File: src/rtl/pm_loader_if.sv
// Serial-load and program-memory write-port bundle for pm_loader.
// master: the loader (drives the write port and status); slave: host and memory side.
interface pm_loader_if;
  logic       ld_start;
  logic       ser_strobe;
  logic       ser_bit;
  logic [7:0] pm_wr_addr;
  logic [7:0] pm_wr_data;
  logic       pm_wren;
  logic       cpu_reset;
  logic       busy;
  logic       done;
  logic       error;

  modport master (
    input  ld_start, ser_strobe, ser_bit,
    output pm_wr_addr, pm_wr_data, pm_wren, cpu_reset, busy, done, error
  );

  modport slave (
    output ld_start, ser_strobe, ser_bit,
    input  pm_wr_addr, pm_wr_data, pm_wren, cpu_reset, busy, done, error
  );
endinterface

File: src/rtl/pm_loader.sv
// Serial program-memory loader: framed MSB-first image -> program-memory write port.
// Optional LOADER_CHECKSUM_EN adds a trailing two's-complement checksum byte and the ERR state.
module pm_loader #(
  parameter logic [7:0] ADDR_BASE = 8'h00
) (
  input  logic        clk,
  input  logic        reset,
  pm_loader_if.master bus
);

`ifdef LOADER_CHECKSUM_EN
  typedef enum logic [2:0] {IDLE, HDR, DATA, CSUM, DONE, ERR} state_t;
`else
  typedef enum logic [2:0] {IDLE, HDR, DATA, DONE} state_t;
`endif

  state_t     state, state_d;
  logic [7:0] shreg;
  logic [2:0] bit_cnt;
  logic [8:0] byte_cnt;   // 9 bits so a header of 0 can stand for 256
  logic [7:0] wr_addr;
  logic [7:0] wr_data;
  logic       wren;
  logic       cpu_reset_q;
  logic       done_q;
  logic       busy_w;
  logic       accept;
  logic       byte_done;
  logic [7:0] shift_d;
`ifdef LOADER_CHECKSUM_EN
  logic [7:0] csum;
  logic [7:0] csum_sum;
  logic       error_q;
`endif

  always_comb begin
    busy_w = (state == HDR) || (state == DATA);
`ifdef LOADER_CHECKSUM_EN
    if (state == CSUM) busy_w = 1'b1;
`endif
  end

  always_comb begin
    // NOTE: every output of this block is given a default first; a path that
    // left one unassigned would infer a latch.
    state_d   = state;
    shift_d   = {shreg[6:0], bus.ser_bit};
    accept    = bus.ser_strobe && busy_w;
    byte_done = accept && (bit_cnt == 3'd7);
`ifdef LOADER_CHECKSUM_EN
    csum_sum  = csum + shift_d;
`endif
    if (bus.ld_start) begin
      state_d = HDR;
    end else if (byte_done) begin
      case (state)
        HDR:  state_d = DATA;
        DATA: begin
          if (byte_cnt == 9'd1) begin
`ifdef LOADER_CHECKSUM_EN
            state_d = CSUM;
`else
            state_d = DONE;
`endif
          end
        end
`ifdef LOADER_CHECKSUM_EN
        CSUM: state_d = (csum_sum == 8'h00) ? DONE : ERR;
`endif
        default: state_d = state;
      endcase
    end
  end

  // NOTE: sequential state uses non-blocking assignments so every register
  // samples pre-edge values regardless of statement order.
  always_ff @(posedge clk) begin
    if (reset) state <= IDLE;
    else       state <= state_d;
  end

  always_ff @(posedge clk) begin
    if (reset) begin
      shreg       <= 8'h00;
      bit_cnt     <= 3'd0;
      byte_cnt    <= 9'd0;
      wr_addr     <= ADDR_BASE;
      wr_data     <= 8'h00;
      wren        <= 1'b0;
      cpu_reset_q <= 1'b0;
      done_q      <= 1'b0;
`ifdef LOADER_CHECKSUM_EN
      csum        <= 8'h00;
      error_q     <= 1'b0;
`endif
    end else begin
      wren        <= 1'b0;
      done_q      <= (state_d == DONE);
      cpu_reset_q <= (state_d != IDLE) && (state_d != DONE);
`ifdef LOADER_CHECKSUM_EN
      error_q     <= (state_d == ERR);
`endif
      // Address advances on the edge that closes the write-enable cycle.
      if (wren) wr_addr <= wr_addr + 8'd1;

      if (bus.ld_start) begin
        shreg   <= 8'h00;
        bit_cnt <= 3'd0;
        wr_addr <= ADDR_BASE;
`ifdef LOADER_CHECKSUM_EN
        csum    <= 8'h00;
`endif
      end else if (accept) begin
        shreg   <= shift_d;
        bit_cnt <= bit_cnt + 3'd1;
        if (byte_done) begin
          if (state == HDR) begin
            byte_cnt <= (shift_d == 8'h00) ? 9'd256 : {1'b0, shift_d};
          end else if (state == DATA) begin
            wr_data  <= shift_d;
            wren     <= 1'b1;
            byte_cnt <= byte_cnt - 9'd1;
`ifdef LOADER_CHECKSUM_EN
            csum     <= csum + shift_d;
          end else if (state == CSUM) begin
            csum     <= csum_sum;
`endif
          end
        end
      end
    end
  end

  assign bus.pm_wr_addr = wr_addr;
  assign bus.pm_wr_data = wr_data;
  assign bus.pm_wren    = wren;
  assign bus.cpu_reset  = cpu_reset_q;
  assign bus.busy       = busy_w;
  assign bus.done       = done_q;
`ifdef LOADER_CHECKSUM_EN
  assign bus.error      = error_q;
`else
  assign bus.error      = 1'b0;
`endif

endmodule

File: src/flat_wrapper.sv
// flat-port wrapper written by rule: the top's interface ports become plain ports
module pm_loader_flat 
#(
  parameter logic [7:0] ADDR_BASE = 8'h00
)
  (clk, reset, bus_ld_start, bus_ser_strobe, bus_ser_bit, bus_pm_wr_addr, bus_pm_wr_data, bus_pm_wren, bus_cpu_reset, bus_busy, bus_done, bus_error);
  pm_loader_if bus_i ();
  input  logic clk;
  input  logic reset;
  input wire logic [$bits(bus_i.ld_start)-1:0] bus_ld_start;
  input wire logic [$bits(bus_i.ser_strobe)-1:0] bus_ser_strobe;
  input wire logic [$bits(bus_i.ser_bit)-1:0] bus_ser_bit;
  output wire logic [$bits(bus_i.pm_wr_addr)-1:0] bus_pm_wr_addr;
  output wire logic [$bits(bus_i.pm_wr_data)-1:0] bus_pm_wr_data;
  output wire logic [$bits(bus_i.pm_wren)-1:0] bus_pm_wren;
  output wire logic [$bits(bus_i.cpu_reset)-1:0] bus_cpu_reset;
  output wire logic [$bits(bus_i.busy)-1:0] bus_busy;
  output wire logic [$bits(bus_i.done)-1:0] bus_done;
  output wire logic [$bits(bus_i.error)-1:0] bus_error;
  assign bus_i.ld_start = bus_ld_start;
  assign bus_i.ser_strobe = bus_ser_strobe;
  assign bus_i.ser_bit = bus_ser_bit;
  assign bus_pm_wr_addr = bus_i.pm_wr_addr;
  assign bus_pm_wr_data = bus_i.pm_wr_data;
  assign bus_pm_wren = bus_i.pm_wren;
  assign bus_cpu_reset = bus_i.cpu_reset;
  assign bus_busy = bus_i.busy;
  assign bus_done = bus_i.done;
  assign bus_error = bus_i.error;
  pm_loader #(.ADDR_BASE(ADDR_BASE)) u_core (.clk(clk), .reset(reset), .bus(bus_i));
endmodule
File: config.mk
export PLATFORM = ihp-sg13g2
export DESIGN_NAME = pm_loader_flat
export DESIGN_NICKNAME = d
export VERILOG_FILES = /design/src/rtl/pm_loader_if.sv /design/src/rtl/pm_loader.sv /design/src/flat_wrapper.sv
export SDC_FILE = /design/constraint.sdc
export NUM_CORES = 1
export LEC_CHECK = 0
export BUFFER_PORTS_ARGS = -buffer_cell sg13g2_buf_2
export CAP_MARGIN = 20
export CORE_UTILIZATION = 60
export DETAILED_ROUTE_END_ITERATION = 6
export GPL_TIMING_DRIVEN = 1
export MAX_ROUTING_LAYER = Metal4
export PLACE_DENSITY = 0.84
export SYNTH_ARGS = -nofsm -noshare
export SYNTH_HDL_FRONTEND = slang
export SYNTH_SLANG_ARGS = --single-unit
File: constraint.sdc
create_clock -name clk -period 3.4 [get_ports clk]
set_input_delay 0.34 -clock clk [delete_from_list [all_inputs] [get_ports clk]]
set_output_delay 0.34 -clock clk [all_outputs]
set_load 0.02 [all_outputs]
File: ihp-sg13g2_excerpts/config.mk
# Some lines of ihp-sg13g2/config.mk
# A value set with ?= is a default, which the design's own settings replace.
export DONT_USE_CELLS += \
sg13g2_lgcp_1 \
sg13g2_sighold \
sg13g2_slgcp_1 \
sg13g2_dfrbp_2
export IO_PLACER_V ?= Metal2
export IO_PLACER_H ?= Metal3
export CORE_MARGIN ?= 17.5
export PLACE_DENSITY ?= 0.65
export MIN_ROUTING_LAYER    ?= Metal2
export MAX_ROUTING_LAYER    ?= Metal5
File: ihp-sg13g2_excerpts/tech.lef
# Some lines of ihp-sg13g2/lef/sg13g2_tech.lef
LAYER Metal1
  TYPE ROUTING ;
  DIRECTION HORIZONTAL ;
  PITCH 0.42 ;
  WIDTH 0.16 ;
END Metal1
LAYER Metal2
  TYPE ROUTING ;
  DIRECTION VERTICAL ;
  PITCH 0.48 ;
  WIDTH 0.20 ;
END Metal2
LAYER Metal3
  TYPE ROUTING ;
  DIRECTION HORIZONTAL ;
  PITCH 0.42 ;
  WIDTH 0.20 ;
END Metal3
LAYER Metal4
  TYPE ROUTING ;
  DIRECTION VERTICAL ;
  PITCH 0.48 ;
  WIDTH 0.20 ;
END Metal4
LAYER Metal5
  TYPE ROUTING ;
  DIRECTION HORIZONTAL ;
  PITCH 0.42 ;
  WIDTH 0.20 ;
END Metal5
# Some lines of ihp-sg13g2/lef/sg13g2_stdcell.lef
SITE CoreSite
  CLASS CORE ;
  SIZE 0.48 BY 3.78 ;
END CoreSite
File: ihp-sg13g2_excerpts/setRC.tcl
# Some lines of ihp-sg13g2/setRC.tcl
# Resistance in kohm and capacitance in pF, per um of wire. Final timing uses extracted values instead.
set_layer_rc -layer Metal2 -resistance 2.53519E-03 -capacitance 1.69121E-04
set_layer_rc -layer Metal3 -resistance 1.54329E-03 -capacitance 1.82832E-04
set_layer_rc -layer Metal4 -resistance 6.31424E-04 -capacitance 1.66454E-04
set_layer_rc -layer Metal5 -resistance 6.84051E-04 -capacitance 8.57431E-05
set_wire_rc -signal -resistance 2.07259E-03 -capacitance 1.73072E-04
set_wire_rc -clock -resistance 2.48603E-03 -capacitance 1.44812E-04
File: ihp-sg13g2_excerpts/cells.lib
/* Parts of the Liberty data used for synthesis and timing (excerpt, values as in the source).
   Cells: for some kinds of gate, the type with the most instances after synthesis of the first run.
   Some cells of the worst setup path after layout of the first run are included. Some of that
   path's arcs have their delay table, with only the index points near the path's slews and loads.
   Further tables are examples, with their first few index points only. Other cells, attributes and
   tables are omitted. */
/* ihp-sg13g2/lib/sg13g2_stdcell_typ_1p20V_25C.lib */
library (sg13g2_stdcell_typ_1p20V_25C) {
  delay_model : table_lookup;
  capacitive_load_unit (1,pf);
  leakage_power_unit : "1pW";
  time_unit : "1ns";
  voltage_unit : "1V";
  input_threshold_pct_fall : 50;
  input_threshold_pct_rise : 50;
  nom_temperature : 25;
  nom_voltage : 1.2;
  output_threshold_pct_fall : 50;
  output_threshold_pct_rise : 50;
  slew_lower_threshold_pct_fall : 20;
  slew_lower_threshold_pct_rise : 20;
  slew_upper_threshold_pct_fall : 80;
  slew_upper_threshold_pct_rise : 80;
  operating_conditions (sg13g2_stdcell_typ_1p20V_25C) {
    process : 1;
    temperature : 25;
    voltage : 1.2;
  }
  power_lut_template (POWER_7x7ds1) {
    variable_1 : input_transition_time;
    variable_2 : total_output_net_capacitance;
  }
  lu_table_template (TIMING_DELAY_7x7ds1) {
    variable_1 : input_net_transition;
    variable_2 : total_output_net_capacitance;
  }
  power_lut_template (passive_POWER_7x1ds1) {
    variable_1 : input_transition_time;
  }
  cell (sg13g2_a21oi_1) {
    area : 9.072;
    cell_leakage_power : 114.477;
    pin (Y) {
      direction : "output";
      function : "!((A1*A2)+B1)";
      timing () {
        related_pin : "A2";
        timing_sense : negative_unate;
        timing_type : combinational;
        cell_fall (TIMING_DELAY_7x7ds1) {
          index_1 ("0.0186, 0.0966, 0.174");
          index_2 ("0.001, 0.0234, 0.039");
          values ( \
            "0.0437264, 0.138243, 0.202253", \
            "0.0725252, 0.175583, 0.240124", \
            "0.0914559, 0.207923, 0.275062" \
          );
        }
      }
      internal_power () {
        related_pin : "B1";
        rise_power (POWER_7x7ds1) {
          index_1 ("0.0186, 0.0966, 0.174");
          index_2 ("0.001, 0.0234");
          values ( \
            "0.00220478, 0.00264468", \
            "0.00214634, 0.00240001", \
            "0.00229774, 0.00232475" \
          );
        }
      }
    }
    pin (A1) {
      direction : "input";
      capacitance : 0.00301392;
      rise_capacitance : 0.00298592;
      fall_capacitance : 0.00304192;
    }
    pin (A2) {
      direction : "input";
      capacitance : 0.00304949;
      rise_capacitance : 0.00309582;
      fall_capacitance : 0.00300316;
    }
    pin (B1) {
      direction : "input";
      capacitance : 0.00287829;
      rise_capacitance : 0.0029488;
      fall_capacitance : 0.00280779;
    }
  }
  cell (sg13g2_buf_1) {
    area : 7.2576;
    pin (X) {
      direction : "output";
      function : "A";
      timing () {
        related_pin : "A";
        timing_sense : positive_unate;
        timing_type : combinational;
        cell_fall (TIMING_DELAY_7x7ds1) {
          index_1 ("0.0186, 0.0966, 0.174");
          index_2 ("0.0234, 0.039");
          values ( \
            "0.107891, 0.142774", \
            "0.142136, 0.177085", \
            "0.163464, 0.198522" \
          );
        }
      }
    }
    pin (A) {
      direction : "input";
      capacitance : 0.00226339;
      rise_capacitance : 0.00229273;
      fall_capacitance : 0.00223405;
    }
  }
  cell (sg13g2_dfrbpq_1) {
    area : 48.9888;
    cell_leakage_power : 510.516;
    pin (Q) {
      direction : "output";
      function : "IQ";
      timing () {
        related_pin : "CLK";
        timing_sense : non_unate;
        timing_type : rising_edge;
        cell_rise (TIMING_DELAY_7x7ds1) {
          index_1 ("0.0186, 0.0966, 0.174");
          index_2 ("0.001, 0.0234, 0.039, 0.0648");
          values ( \
            "0.156312, 0.221556, 0.264872, 0.336742", \
            "0.193883, 0.259702, 0.303134, 0.374646", \
            "0.219552, 0.28525, 0.328671, 0.400172" \
          );
        }
      }
    }
    pin (CLK) {
      direction : "input";
      capacitance : 0.00276968;
      rise_capacitance : 0.00296935;
      fall_capacitance : 0.00253673;
      internal_power () {
        rise_power (passive_POWER_7x1ds1) {
          index_1 ("0.0186, 0.0966");
          values ( \
            "0.0110468, 0.0106605" \
          );
        }
      }
    }
    pin (D) {
      direction : "input";
      capacitance : 0.00141962;
      rise_capacitance : 0.00140953;
      fall_capacitance : 0.00142972;
    }
    pin (RESET_B) {
      direction : "input";
      capacitance : 0.00508666;
      rise_capacitance : 0.00509659;
      fall_capacitance : 0.00507838;
    }
    ff (IQ,IQN) {
      clear : "RESET_B'";
      clocked_on : "CLK";
      next_state : "D";
    }
  }
  cell (sg13g2_o21ai_1) {
    area : 9.072;
    cell_leakage_power : 126.64;
    pin (Y) {
      direction : "output";
      function : "!((A1+A2)*B1)";
    }
    pin (A1) {
      direction : "input";
      capacitance : 0.00337155;
      rise_capacitance : 0.00346418;
      fall_capacitance : 0.00327892;
    }
    pin (A2) {
      direction : "input";
      capacitance : 0.0033406;
      rise_capacitance : 0.00352754;
      fall_capacitance : 0.00315366;
    }
    pin (B1) {
      direction : "input";
      capacitance : 0.00320963;
      rise_capacitance : 0.00329962;
      fall_capacitance : 0.00311964;
    }
  }
  cell (sg13g2_or4_1) {
    area : 14.5152;
    pin (X) {
      direction : "output";
      function : "(A+B+C+D)";
      timing () {
        related_pin : "B";
        timing_sense : positive_unate;
        timing_type : combinational;
        cell_fall (TIMING_DELAY_7x7ds1) {
          index_1 ("0.174, 0.3294");
          index_2 ("0.001, 0.0234");
          values ( \
            "0.227657, 0.315357", \
            "0.258387, 0.349032" \
          );
        }
      }
    }
    pin (A) {
      direction : "input";
      capacitance : 0.00258785;
      rise_capacitance : 0.00260102;
      fall_capacitance : 0.00257468;
    }
    pin (B) {
      direction : "input";
      capacitance : 0.00249715;
      rise_capacitance : 0.00253225;
      fall_capacitance : 0.00246206;
    }
    pin (C) {
      direction : "input";
      capacitance : 0.00246439;
      rise_capacitance : 0.00251537;
      fall_capacitance : 0.00241342;
    }
    pin (D) {
      direction : "input";
      capacitance : 0.00238229;
      rise_capacitance : 0.00248657;
      fall_capacitance : 0.00227801;
    }
  }
  cell (sg13g2_xnor2_1) {
    area : 14.5152;
    pin (Y) {
      direction : "output";
      function : "!(A^B)";
      timing () {
        related_pin : "A";
        timing_sense : non_unate;
        timing_type : combinational;
        cell_fall (TIMING_DELAY_7x7ds1) {
          index_1 ("0.0966, 0.174");
          index_2 ("0.0234, 0.039");
          values ( \
            "0.180533, 0.245791", \
            "0.212407, 0.280224" \
          );
        }
      }
    }
    pin (A) {
      direction : "input";
      capacitance : 0.00562179;
      rise_capacitance : 0.00565498;
      fall_capacitance : 0.0055886;
    }
    pin (B) {
      direction : "input";
      capacitance : 0.00508831;
      rise_capacitance : 0.00510961;
      fall_capacitance : 0.00506701;
    }
  }
}
### Cells and area after synthesis of the first run, for the excerpt's cell types

Cells by type
* dfrbpq_1: number 41, area 2008.5 um^2
* a21oi_1: number 27, area 244.9 um^2
* o21ai_1: number 27, area 244.9 um^2
* buf_1: number 12, area 87.1 um^2
* xnor2_1: number 5, area 72.6 um^2
* or4_1: number 2, area 29.0 um^2
* other types (25): number 132, area 1275.3 um^2
* all cells: number 246, area 3962.4 um^2

### Slew, load and delay along the final worst setup path of the first run

Loads are pin plus wire capacitance. Wire resistance can move a delay away from a plain table lookup.

* path kind: register to register
* launch clock arrival: 0.2199 ns

Arcs
* dfrbpq_1: pins CLK -> Q, edges rise -> rise, wire delay to the input 0.0000 ns, slew at the input 0.0431 ns, fanout 7, load 0.0351 pF, cell delay 0.2656 ns
* xnor2_1: pins A -> Y, edges rise -> fall, wire delay to the input 0.0005 ns, slew at the input 0.1476 ns, fanout 6, load 0.0277 pF, cell delay 0.2197 ns
* or4_1: pins B -> X, edges fall -> fall, wire delay to the input 0.0003 ns, slew at the input 0.1804 ns, fanout 6, load 0.0219 pF, cell delay 0.3105 ns
* buf_1: pins A -> X, edges fall -> fall, wire delay to the input 0.0002 ns, slew at the input 0.1081 ns, fanout 6, load 0.0331 pF, cell delay 0.1665 ns
* buf_1: pins A -> X, edges fall -> fall, wire delay to the input 0.0008 ns, slew at the input 0.1084 ns, fanout 8, load 0.0372 pF, cell delay 0.1759 ns
* o21ai_1: pins A2 -> Y, edges fall -> rise, wire delay to the input 0.0009 ns, slew at the input 0.1209 ns, fanout 1, load 0.0059 pF, cell delay 0.1313 ns
* a21oi_1: pins A2 -> Y, edges rise -> fall, wire delay to the input 0.0001 ns, slew at the input 0.1047 ns, fanout 1, load 0.0022 pF, cell delay 0.0803 ns

* arrival time: 1.5726 ns
* data required time: 3.5013 ns
* path slack: 1.9287 ns

==> results.tsv, run 1 <==
stage	metric	value	unit
clock_tree	clock transition at the registers of the reported paths	0.04	ns
layout	fillcell total	319	
floorplanning	starting utilization of the core area	61.90	%
timing	crit share post-route	43.27	%
worst_hold_path	type of the most critical hold path	register to register	
power_and_ir_drop	total power per unit cell area	197.4	nW/um2
clock_tree	count of buffers added by post-CTS timing repair for setup	0	
floorplanning	count of pins on the block boundary	26	
layout	commonest cells after routing, fill and taps aside	sg13g2_dfrbpq_1, sg13g2_tiehi, sg13g2_o21ai_1, sg13g2_a21oi_1	
layout	fraction of layout cells with a size suffix above 1	10.80	%
clock_tree	cell chosen for the clock root	sg13g2_buf_4	
clock_tree	CTS H-tree depth	3	
detailed_routing	drt wl/cell	20.23	um
clock_tree	TritonCTS clock tree	built	
clock_tree	Worst-Skew Late Latency	0.22	ns
detailed_routing	remaining number of nets flagged by the antenna check after routing	0	
power_and_ir_drop	Comb pwr share	3.9	%
global_routing	GRT Total Usage	9.646	%
power_and_ir_drop	P_sw	0.1374	mW
power_and_ir_drop	switch share	15.21	%
worst_setup_path	required time reported for the critical path endpoint	3.50	ns
detailed_routing	via count normalized by instance count	5.827	
synthesis	Most used DFF post-synth	sg13g2_dfrbpq_1	
floorplanning	horizontal die dimension	116.3	um
place	detailed placement HPWL	4.925	mm
detailed_routing	via count	1888	
place	last weighted congestion value of the routability-driven placer	0.5722	
synthesis	number of distinct library cells after synthesis	31	
clock_tree	number of buffers created by CTS	9	
timing	number of failing setup endpoints in the final timing report	0	
synthesis	sequential cell area fraction in the yosys report	50.69	%
layout	count of antenna diodes in the layout	0	
power_and_ir_drop	sequential power share	72.4	%
timing	Final Hold Slack	0.3144	ns
power_and_ir_drop	Internal Power	0.7660	mW
timing	final period demand of the worst path	1.471	ns
worst_setup_path	category of the worst setup path launch point	register	
floorplanning	Die Height	116.3	um
global_routing	first-pass GRT wire length	10.90	mm
timing	maximum achievable frequency	0.6797	GHz
worst_setup_path	largest driver fanout on the critical path	8	
floorplanning	core box area	6401	um2
detailed_routing	Metal3 Wirelength	2.687	mm
timing	final clock skew	0.005859	ns
synthesis	count of yosys warnings during synthesis	1	
run	Max-cap violations	0	
detailed_routing	iteration-0 DRC count of the detailed router	81	
place	number of instances in the placed design	308	
clock_tree	maximum root-to-sink buffer count	2	
worst_setup_path	Arrival @ worst endpoint	1.57	ns
power_and_ir_drop	highest ir drop seen on vdd	2204	uV
timing	final hold vios	0	
global_routing	via count of the first global-routing pass	1909	
timing	slew at the pin closest to its max-slew limit	0.4753	ns
worst_setup_path	CP endpoint kind	register	
power_and_ir_drop	share of power burned in the clock network	23.7	%
worst_setup_path	worst setup path class	register to register	
detailed_routing	final routed DRC violation total	0	
global_routing	initial antenna violation count	0	
floorplanning	die footprint	13520	um2
timing	unrepaired setup endpoints after global routing	no	
detailed_routing	WL Metal2	3.514	mm
floorplanning	tap cells	0	
detailed_routing	wire length on Metal4	352	um
timing	fin. max-slew vios	0	
global_routing	overflow left after global routing	0	
clock_tree	# hold bufs at CTS	0	
layout	post-layout instance count excluding filler cells	324	
place	I/O Buffers	24	
synthesis	mean post-synth cell area	16.11	um2
timing	Slew Limit Headroom	81.05	%
timing	Fin Setup TNS	0	ns
layout	final net count	324	
synthesis	#FFs+latches synth	41	
outcome	outcome	finished clean	
synthesis	number of instances in the synthesized netlist	246	
synthesis	post-synthesis instance area	3963	um2
detailed_routing	total length of routed wires	6.555	mm
clock_tree	TritonCTS sink count	41	
clock_tree	cts repair resizes	0	
power_and_ir_drop	leakage component of the power	132.9	nW
timing	max-fanout violation count	0	
layout	Layout Area Growth over Synthesis	15.52	%
floorplanning	number of standard-cell rows in the floorplan	21	
global_routing	largest net degree at the start of global routing	9	
detailed_routing	DRT Pass-1 Iters	4	
[final cells by class]
type / count / area, um2 / share of cell area [%]
Clock inverter: 7 / 38.10 / 0.8323
Inverter: 7 / 38.10 / 0.8323
Timing Repair Buffer: 38 / 319.3 / 6.976
Multi-Input combinational cell: 180 / 1738 / 37.97
Sequential cell: 41 / 2009 / 43.88
Tie cell: 42 / 304.8 / 6.659
Clock buffer: 9 / 130.6 / 2.854
[stage by stage]
stage / utilization [%] / area (um2) / worst slack [ns] / power (mW)
after floorplan: - / 4253 / 2.257 / 0.6874
after global placement: 68.88 / 4409 / 1.911 / 0.6962
after detailed placement: 68.88 / 4409 / 1.865 / 0.6963
after CTS: 71.51 / 4578 / 1.939 / 0.9096
after global routing: 71.51 / 4578 / 1.847 / 0.9325
final: 71.51 / 4578 / 1.929 / 0.9035
[cells in the mapped netlist (2+ instances only)]
cell,instances,area share [%]
sg13g2_dfrbpq_1,41,51
sg13g2_a21oi_1,27,6.2
sg13g2_o21ai_1,27,6.2
sg13g2_nand2_1,24,4.4
sg13g2_nor2_1,22,4.0
sg13g2_nand3_1,16,3.7
sg13g2_buf_1,12,2.2
sg13g2_inv_1,7,0.96
sg13g2_nor2b_1,7,1.6
sg13g2_nor4_1,7,1.9
sg13g2_xor2_1,7,2.6
sg13g2_a22oi_1,6,1.6
sg13g2_nor3_1,5,1.1
sg13g2_xnor2_1,5,1.8
sg13g2_nand2b_1,4,0.92
sg13g2_nand4_1,4,1.1
sg13g2_a21o_1,3,0.96
sg13g2_and2_1,3,0.69
sg13g2_mux2_1,3,1.4
sg13g2_and3_1,2,0.64
sg13g2_buf_4,2,0.73
sg13g2_buf_8,2,1.2
sg13g2_or4_1,2,0.73
[layer usage]
metal	GRT usage, %	vias to the layer above	share of wire, %
Metal1	-	995	-
Metal2	18.73	825	54
Metal3	10.07	68	41
Metal4	0	0	5.4
Metal5	-	-	0
[state kept, by name (all words and copies together), names as in the netlist]
signal / flops
u_core.bus.cpu_reset: 1
u_core.bus.pm_wr_addr: 8
u_core.shreg: 7
u_core.byte_cnt: 9
u_core.bus.pm_wren: 1
u_core.state: 3
u_core.bus.done: 1
u_core.bus.pm_wr_data: 8
u_core.bit_cnt: 3
[worst paths after layout]
path / endpoint / slack [ns] / cells past startpoint / startpoint
setup / recovery: u_core.bus.pm_wr_data[2]$_SDFFE_PP0P_ / 1.93 / 6 / u_core.state[0]$_SDFF_PP0_
hold / removal: u_core.bus.pm_wr_data[6]$_SDFFE_PP0P_ / 0.31 / 2 / u_core.bus.pm_wr_data[6]$_SDFFE_PP0P_
setup reg to reg: u_core.bus.pm_wr_data[2]$_SDFFE_PP0P_ / 1.93 / 6 / u_core.state[0]$_SDFF_PP0_
hold reg to reg: u_core.bus.pm_wr_data[6]$_SDFFE_PP0P_ / 0.31 / 2 / u_core.bus.pm_wr_data[6]$_SDFFE_PP0P_
[logic make-up after synthesis]
family / count (synthesis) / synth area share, %
compound gates: 63 / 14.97
xor+xnor: 12 / 4.396
buf+inv: 23 / 5.083
flops: 41 / 50.69
mux: 4 / 1.877
other cells: 2 / 0.3663
simple gates: 101 / 22.62
[power by group through the flow]
stage | Combinational (mW) | Sequential [mW] | Clock (mW)
after floorplan | 0.0244 | 0.663 | 0
after global placement | 0.0335 | 0.663 | 0
after detailed placement | 0.0335 | 0.663 | 0
after CTS | 0.0337 | 0.654 | 0.222
after global routing | 0.0389 | 0.654 | 0.240
final | 0.0348 | 0.654 | 0.214
[critical path, stage by stage (launching register included)]
cell and delay [ns]:
sg13g2_dfrbpq_1 0.27, sg13g2_xnor2_1 0.22, sg13g2_or4_1 0.31, sg13g2_buf_1 0.17
sg13g2_buf_1 0.18, sg13g2_o21ai_1 0.13, sg13g2_a21oi_1 0.08
No activity file was read; power rests on OpenSTA's default activity.
==> inputs of run 2 (changes only) <==
--- a/config.mk
+++ b/config.mk
@@ -7,11 +7,11 @@
 export LEC_CHECK = 0
 export BUFFER_PORTS_ARGS = -buffer_cell sg13g2_buf_2
 export CAP_MARGIN = 20
-export CORE_UTILIZATION = 60
+export CORE_UTILIZATION = 52
 export DETAILED_ROUTE_END_ITERATION = 6
 export GPL_TIMING_DRIVEN = 1
 export MAX_ROUTING_LAYER = Metal4
-export PLACE_DENSITY = 0.84
+export PLACE_DENSITY = 0.77
 export SYNTH_ARGS = -nofsm -noshare
 export SYNTH_HDL_FRONTEND = slang
 export SYNTH_SLANG_ARGS = --single-unit
==> constraint.sdc (replaced) <==
create_clock -name clk -period 1.3 [get_ports clk]
set_input_delay 0.13 -clock clk [delete_from_list [all_inputs] [get_ports clk]]
set_output_delay 0.13 -clock clk [all_outputs]
set_load 0.02 [all_outputs]
==> results.tsv, run 2 (synthesis gave the netlist of run 1 again) <==
stage	metric	value	unit	change
outcome	outcome	finished clean		
layout	Biggest register	u_core.byte_cnt		
floorplanning	horizontal die dimension	122.3	um	+5.2%
place	detailed placement HPWL	5.477	mm	+11%
clock_tree	TritonCTS sink count	41		unchanged
global_routing	via count of the first global-routing pass	1975		+3.5%
worst_setup_path	end of the worst register-to-register path	u_core.byte_cnt[1]$_SDFFE_PP0P_		
layout	count of antenna diodes in the layout	0		unchanged
power_and_ir_drop	highest ir drop seen on vdd	7152	uV	+220%
timing	final period demand of the worst path	1.241	ns	-0.2305 ns
worst_hold_path	end point of the worst hold path	u_core.byte_cnt[2]$_SDFFE_PP0P_		
timing	maximum achievable frequency	0.8059	GHz	+19%
floorplanning	core box area	7225	um2	+13%
clock_tree	maximum root-to-sink buffer count	2		unchanged
layout	final net count	336		+3.7%
floorplanning	die footprint	14960	um2	+11%
worst_hold_path	source of the worst hold timing path	reset		
worst_hold_path	hold path depth	2		unchanged
detailed_routing	drt wl/cell	21.42	um	+5.9%
place	placed instance area	4509	um2	+2.3%
global_routing	GRT Total Usage	9.914	%	+0.27 points
timing	Fin Setup TNS	0	ns	unchanged
floorplanning	starting utilization of the core area	54.85	%	-7.1 points
layout	commonest cells after routing, fill and taps aside	sg13g2_dfrbpq_1, sg13g2_tiehi, sg13g2_o21ai_1, sg13g2_a21oi_1, sg13g2_buf_2		
worst_setup_path	category of the worst setup path launch point	register		
detailed_routing	WL Metal2	3.822	mm	+8.8%
clock_tree	cell chosen for the clock root	sg13g2_buf_4		
timing	unrepaired setup endpoints after global routing	no		
detailed_routing	remaining number of nets flagged by the antenna check after routing	0		unchanged
detailed_routing	via count	1938		+2.6%
timing	Slew Limit Headroom	85.71	%	+4.7 points
global_routing	largest net degree at the start of global routing	9		unchanged
detailed_routing	Metal3 Wirelength	3.131	mm	+17%
floorplanning	number of standard-cell rows in the floorplan	22		+4.8%
detailed_routing	total length of routed wires	7.196	mm	+9.8%
global_routing	overflow left after global routing	0		unchanged
worst_setup_path	largest driver fanout on the critical path	8		unchanged
clock_tree	clock transition at the registers of the reported paths	0.05	ns	about the same
timing	crit share post-route	95.45	%	+52 points
timing	max-fanout violation count	0		unchanged
floorplanning	tap cells	0		unchanged
detailed_routing	via count normalized by instance count	5.768		-1.0%
clock_tree	Worst-Skew Late Latency	0.23	ns	about the same
detailed_routing	final routed DRC violation total	0		unchanged
layout	final instance area	4687	um2	+2.4%
worst_setup_path	worst reg2reg startpoint	u_core.bit_cnt[0]$_SDFFE_PP0P_		
worst_setup_path	Arrival @ worst endpoint	1.33	ns	-0.24 ns
timing	Final Hold Slack	0.03660	ns	-0.2778 ns
detailed_routing	wire length on Metal4	242	um	-31%
floorplanning	count of pins on the block boundary	26		unchanged
floorplanning	Die Height	122.3	um	+5.2%
clock_tree	number of buffers created by CTS	9		unchanged
clock_tree	TritonCTS clock tree	built		
worst_setup_path	worst setup slack for register-to-register paths	0.06	ns	-1.87 ns
timing	fin. max-slew vios	0		unchanged
timing	number of failing setup endpoints in the final timing report	0		unchanged
worst_setup_path	cells on worst reg2reg path	5		-1
power_and_ir_drop	total power per unit cell area	508.1	nW/um2	+160%
layout	Layout Area Growth over Synthesis	18.27	%	
place	I/O Buffers	24		unchanged
layout	fraction of layout cells with a size suffix above 1	11.61	%	+0.80 points
layout	Final Util	64.87	%	-6.6 points
place	last weighted congestion value of the routability-driven placer	0.5860		+2.4%
worst_setup_path	CP endpoint kind	register		
worst_setup_path	worst setup path class	register to register		
worst_hold_path	type of the most critical hold path	input port to register		
timing	slew at the pin closest to its max-slew limit	0.3582	ns	-0.1170 ns
layout	max reg flops	9		unchanged
power_and_ir_drop	leakage component of the power	178.2	nW	+34%
run	Max-cap violations	0		unchanged
detailed_routing	iteration-0 DRC count of the detailed router	106		+31%
clock_tree	CTS H-tree depth	3		unchanged
timing	final hold vios	0		unchanged
timing	final clock skew	0.007196	ns	+0.001336 ns
detailed_routing	DRT Pass-1 Iters	4		unchanged
global_routing	initial antenna violation count	0		unchanged
worst_setup_path	required time reported for the critical path endpoint	1.39	ns	-2.11 ns
global_routing	first-pass GRT wire length	11.73	mm	+7.6%
[run 2: changes by cell type in the layout (fill, tap and decap cells not counted), sizes merged]
cell	before	now
buf	47	59
[run 2: worst max-delay path, cell delays in order (launching register included)]
cell             delay [ns]
sg13g2_dfrbpq_1        0.23
sg13g2_nand3_1         0.21
sg13g2_or4_1           0.28
sg13g2_buf_1           0.17
sg13g2_a21o_1          0.14
sg13g2_a21oi_1         0.07
[run 2: cell type report]
| cell class | count | area [um2] |
|---|---|---|
| multi-input cells | 180 | 1738 |
| inverters | 7 | 38.10 |
| flip-flops and latches | 41 | 2009 |
| clock inverters | 7 | 38.10 |
| clock buffers | 9 | 130.6 |
| repair buffers | 50 | 428.2 |
| tie cells | 42 | 304.8 |
| fillers | 377 | 2538 |
[run 2: how the worst max path moves through the flow]
| stage | startpoint | to | slack, ns | cells after the start |
|---|---|---|---|---|
| after global routing | u_core.bit_cnt[0]$_SDFFE_PP0P_ | u_core.byte_cnt[1]$_SDFFE_PP0P_ | 0.01 | 5 |
| after CTS | u_core.bit_cnt[0]$_SDFFE_PP0P_ | u_core.bus.pm_wr_data[7]$_SDFFE_PP0P_ | 0.0008 | 5 |
| final | u_core.bit_cnt[0]$_SDFFE_PP0P_ | u_core.byte_cnt[1]$_SDFFE_PP0P_ | 0.06 | 5 |
| after global placement | u_core.bit_cnt[0]$_SDFFE_PP0P_ | u_core.bus.pm_wr_data[1]$_SDFFE_PP0P_ | 0.11 | 5 |
| after floorplan | u_core.state[1]$_SDFF_PP0_ | u_core.bus.pm_wr_data[4]$_SDFFE_PP0P_ | 0.22 | 7 |
| after detailed placement | u_core.bit_cnt[0]$_SDFFE_PP0P_ | u_core.bus.pm_wr_data[7]$_SDFFE_PP0P_ | 0.03 | 5 |
[run 2: routing by layer]
layer   track usage, %  vias to the layer above  part of all wire (%)
Metal5               -                        -                     0
Metal2           18.85                      863                    53
Metal1               -                     1025                     -
Metal3           10.67                       50                    44
Metal4               0                        0                   3.4
[run 2: repair_timing]
item                       4_1_cts  5_1_grt
setup endpoints to repair        0       15
setup buffers                    0        1
hold buffers                     0        0
gates resized for setup          0        1
[run 2: power breakdown]
group	switching, mW	internal, mW
clock network	0.296	0.270
registers	0.00252	1.71
logic	0.0712	0.0339
[run 2: per-stage QoR]
stage,power (mW),std cells,setup slack [ns]
2_1_floorplan,1.798,286,0.2155
3_3_place_gp,1.833,319,0.1141
3_5_place_dp,1.833,319,0.02510
4_1_cts,2.395,335,0.0008146
5_1_grt,2.461,336,0.01140
6_report,2.381,336,0.05921
==> inputs of run 3 (changes only) <==
--- a/config.mk
+++ b/config.mk
@@ -7,11 +7,12 @@
 export LEC_CHECK = 0
 export BUFFER_PORTS_ARGS = -buffer_cell sg13g2_buf_2
 export CAP_MARGIN = 20
-export CORE_UTILIZATION = 52
+export CORE_MARGIN = 25
+export CORE_UTILIZATION = 45
 export DETAILED_ROUTE_END_ITERATION = 6
 export GPL_TIMING_DRIVEN = 1
 export MAX_ROUTING_LAYER = Metal4
-export PLACE_DENSITY = 0.77
+export PLACE_DENSITY = 0.68
 export SYNTH_ARGS = -nofsm -noshare
 export SYNTH_HDL_FRONTEND = slang
 export SYNTH_SLANG_ARGS = --single-unit
==> results.tsv, run 3 (synthesis gave the netlist of run 1 again) <==
stage	metric	value	unit	change
layout	count of antenna diodes in the layout	0		unchanged
layout	commonest cells after routing, fill and taps aside	sg13g2_dfrbpq_1, sg13g2_tiehi, sg13g2_o21ai_1, sg13g2_a21oi_1, sg13g2_buf_2		
clock_tree	CTS H-tree depth	3		unchanged
clock_tree	cell chosen for the clock root	sg13g2_buf_4		
detailed_routing	via count normalized by instance count	5.515		-4.4%
worst_setup_path	required time reported for the critical path endpoint	1.40	ns	about the same
timing	final hold vios	0		unchanged
global_routing	first-pass GRT wire length	11.20	mm	-4.5%
clock_tree	# hold bufs at CTS	0		unchanged
detailed_routing	final routed DRC violation total	0		unchanged
floorplanning	count of pins on the block boundary	26		unchanged
detailed_routing	total length of routed wires	6.922	mm	-3.8%
place	number of instances in the placed design	318		-0.31%
clock_tree	maximum root-to-sink buffer count	2		unchanged
layout	Biggest register	u_core.byte_cnt		
clock_tree	number of buffers created by CTS	9		unchanged
detailed_routing	remaining number of nets flagged by the antenna check after routing	0		unchanged
timing	number of failing setup endpoints in the final timing report	0		unchanged
worst_setup_path	category of the worst setup path launch point	register		
timing	crit share post-route	90.72	%	-4.7 points
detailed_routing	via count	1864		-3.8%
worst_setup_path	CP endpoint kind	register		
timing	Fin Setup TNS	0	ns	unchanged
timing	slew at the pin closest to its max-slew limit	0.3141	ns	-0.04407 ns
worst_hold_path	type of the most critical hold path	input port to register		
power_and_ir_drop	highest ir drop seen on vdd	3979	uV	-44%
timing	Slew Limit Headroom	87.47	%	+1.8 points
timing	final clock skew	0.003629	ns	-0.003566 ns
global_routing	largest net degree at the start of global routing	9		unchanged
timing	final period demand of the worst path	1.179	ns	-0.06146 ns
global_routing	initial antenna violation count	0		unchanged
floorplanning	core box area	8448	um2	+17%
power_and_ir_drop	Comb pwr share	4.1	%	-0.3 points
layout	final net count	338		+0.60%
clock_tree	TritonCTS clock tree	built		
layout	max reg flops	9		unchanged
clock_tree	Worst-Skew Late Latency	0.23	ns	about the same
timing	max-fanout violation count	0		unchanged
detailed_routing	DRT Pass-1 Iters	5		+1
worst_setup_path	largest driver fanout on the critical path	7		-1
timing	fin. max-slew vios	0		unchanged
layout	fraction of layout cells with a size suffix above 1	11.83	%	+0.23 points
power_and_ir_drop	switch share	15.41	%	-0.12 points
timing	maximum achievable frequency	0.8479	GHz	+5.2%
layout	Layout Area Growth over Synthesis	18.50	%	
detailed_routing	drt wl/cell	20.48	um	-4.4%
layout	post-layout instance count excluding filler cells	338		+0.60%
place	detailed placement HPWL	5.279	mm	-3.6%
clock_tree	clock transition at the registers of the reported paths	0.04	ns	about the same
timing	setup slack after layout	0.1207	ns	+0.06146 ns
worst_setup_path	worst setup path class	register to register		
power_and_ir_drop	P_sw	0.3655	mW	-1.2%
floorplanning	horizontal die dimension	143.8	um	+18%
power_and_ir_drop	leakage component of the power	249.7	nW	+40%
worst_setup_path	worst setup slack for register-to-register paths	0.12	ns	+0.06 ns
place	worst setup slack before clock tree synthesis	0.04417	ns	+0.01907 ns
layout	fillcell total	487		+29%
floorplanning	Die Height	143.8	um	+18%
worst_setup_path	Arrival @ worst endpoint	1.28	ns	-0.05 ns
timing	unrepaired setup endpoints after global routing	no		
floorplanning	tap cells	0		unchanged
floorplanning	die footprint	20690	um2	+38%
place	I/O Buffers	24		unchanged
global_routing	GRT Total Usage	6.764	%	-3.1 points
clock_tree	TritonCTS sink count	41		unchanged
power_and_ir_drop	Internal Power	2.007	mW	-0.23%
power_and_ir_drop	share of power burned in the clock network	23.8	%	about the same
power_and_ir_drop	total power per unit cell area	505.2	nW/um2	-0.57%
run	Max-cap violations	0		unchanged
floorplanning	starting utilization of the core area	46.91	%	-7.9 points
floorplanning	number of standard-cell rows in the floorplan	24		+9.1%
place	last weighted congestion value of the routability-driven placer	0.5594		-4.5%
global_routing	via count of the first global-routing pass	1919		-2.8%
global_routing	overflow left after global routing	0		unchanged
outcome	outcome	finished clean		
detailed_routing	iteration-0 DRC count of the detailed router	110		+3.8%
power_and_ir_drop	sequential power share	72.1	%	+0.3 points
run 3: cell count changes in the layout (fill, tap and decap cells not counted), sizes merged:
cell,change
buf,+2
run 3: power groups by stage:
stage                     Clock [mW]  Combinational [mW]  Sequential [mW]
after detailed placement           0              0.0946             1.73
final                          0.564              0.0975             1.71
after CTS                      0.587              0.0955             1.71
after floorplan                    0              0.0638             1.73
after global placement             0              0.0945             1.73
after global routing           0.643               0.111             1.71
run 3: final cells by class:
type / instances / area (um2) / area share, %
clock inverter: 7 / 38.10 / 0.8114
multi-input combinational: 180 / 1742 / 37.09
clock buffer: 9 / 130.6 / 2.782
tie: 42 / 304.8 / 6.491
timing repair buffer: 52 / 433.6 / 9.235
sequential: 41 / 2009 / 42.77
inverter: 7 / 38.10 / 0.8114
run 3: metal layers:
layer   routed length [um]  vias up  share of wire (%)  track usage [%]
Metal2                3828      805                 55            12.93
Metal3                2904       38                 42            7.115
Metal4                 188        0                2.7           0.1373
Metal1                   -     1021                  -                -
Metal5                   0        -                  0                -
run 3: repair_timing:
action	4_1_cts	5_1_grt
endpoints found under the setup margin	0	13
resized for setup	0	1
setup buffers	0	4
run 3: worst max-delay path, stage by stage, from the launching register on:
cell             delay (ns)
sg13g2_dfrbpq_1        0.27
sg13g2_xnor2_1         0.15
sg13g2_buf_1           0.13
sg13g2_nor3_1          0.22
sg13g2_nand3_1         0.17
sg13g2_a21oi_1         0.11
run 3: path summary, 6_finish.rpt:
check	startpoint	endpoint	cells past startpoint
max	u_core.state[0]$_SDFF_PP0_	u_core.state[0]$_SDFF_PP0_	5
min	bus_ser_bit	u_core.shreg[0]$_SDFFE_PP0P_	3
max reg2reg	u_core.state[0]$_SDFF_PP0_	u_core.state[0]$_SDFF_PP0_	5
min reg2reg	u_core.bus.pm_wr_data[4]$_SDFFE_PP0P_	u_core.bus.pm_wr_data[4]$_SDFFE_PP0P_	2
run 3: metrics by stage:
| step | utilization [%] | hold WS [ns] | total power, mW | instance area (um2) |
|---|---|---|---|---|
| floorplan | - | 0.2358 | 1.798 | 4253 |
| global placement | 53.18 | 0.2980 | 1.827 | 4492 |
| detailed placement | 53.18 | 0.3016 | 1.827 | 4492 |
| CTS | 55.18 | 0.09340 | 2.392 | 4661 |
| global route | 55.58 | 0.09786 | 2.462 | 4696 |
| finish | 55.58 | 0.1043 | 2.372 | 4696 |
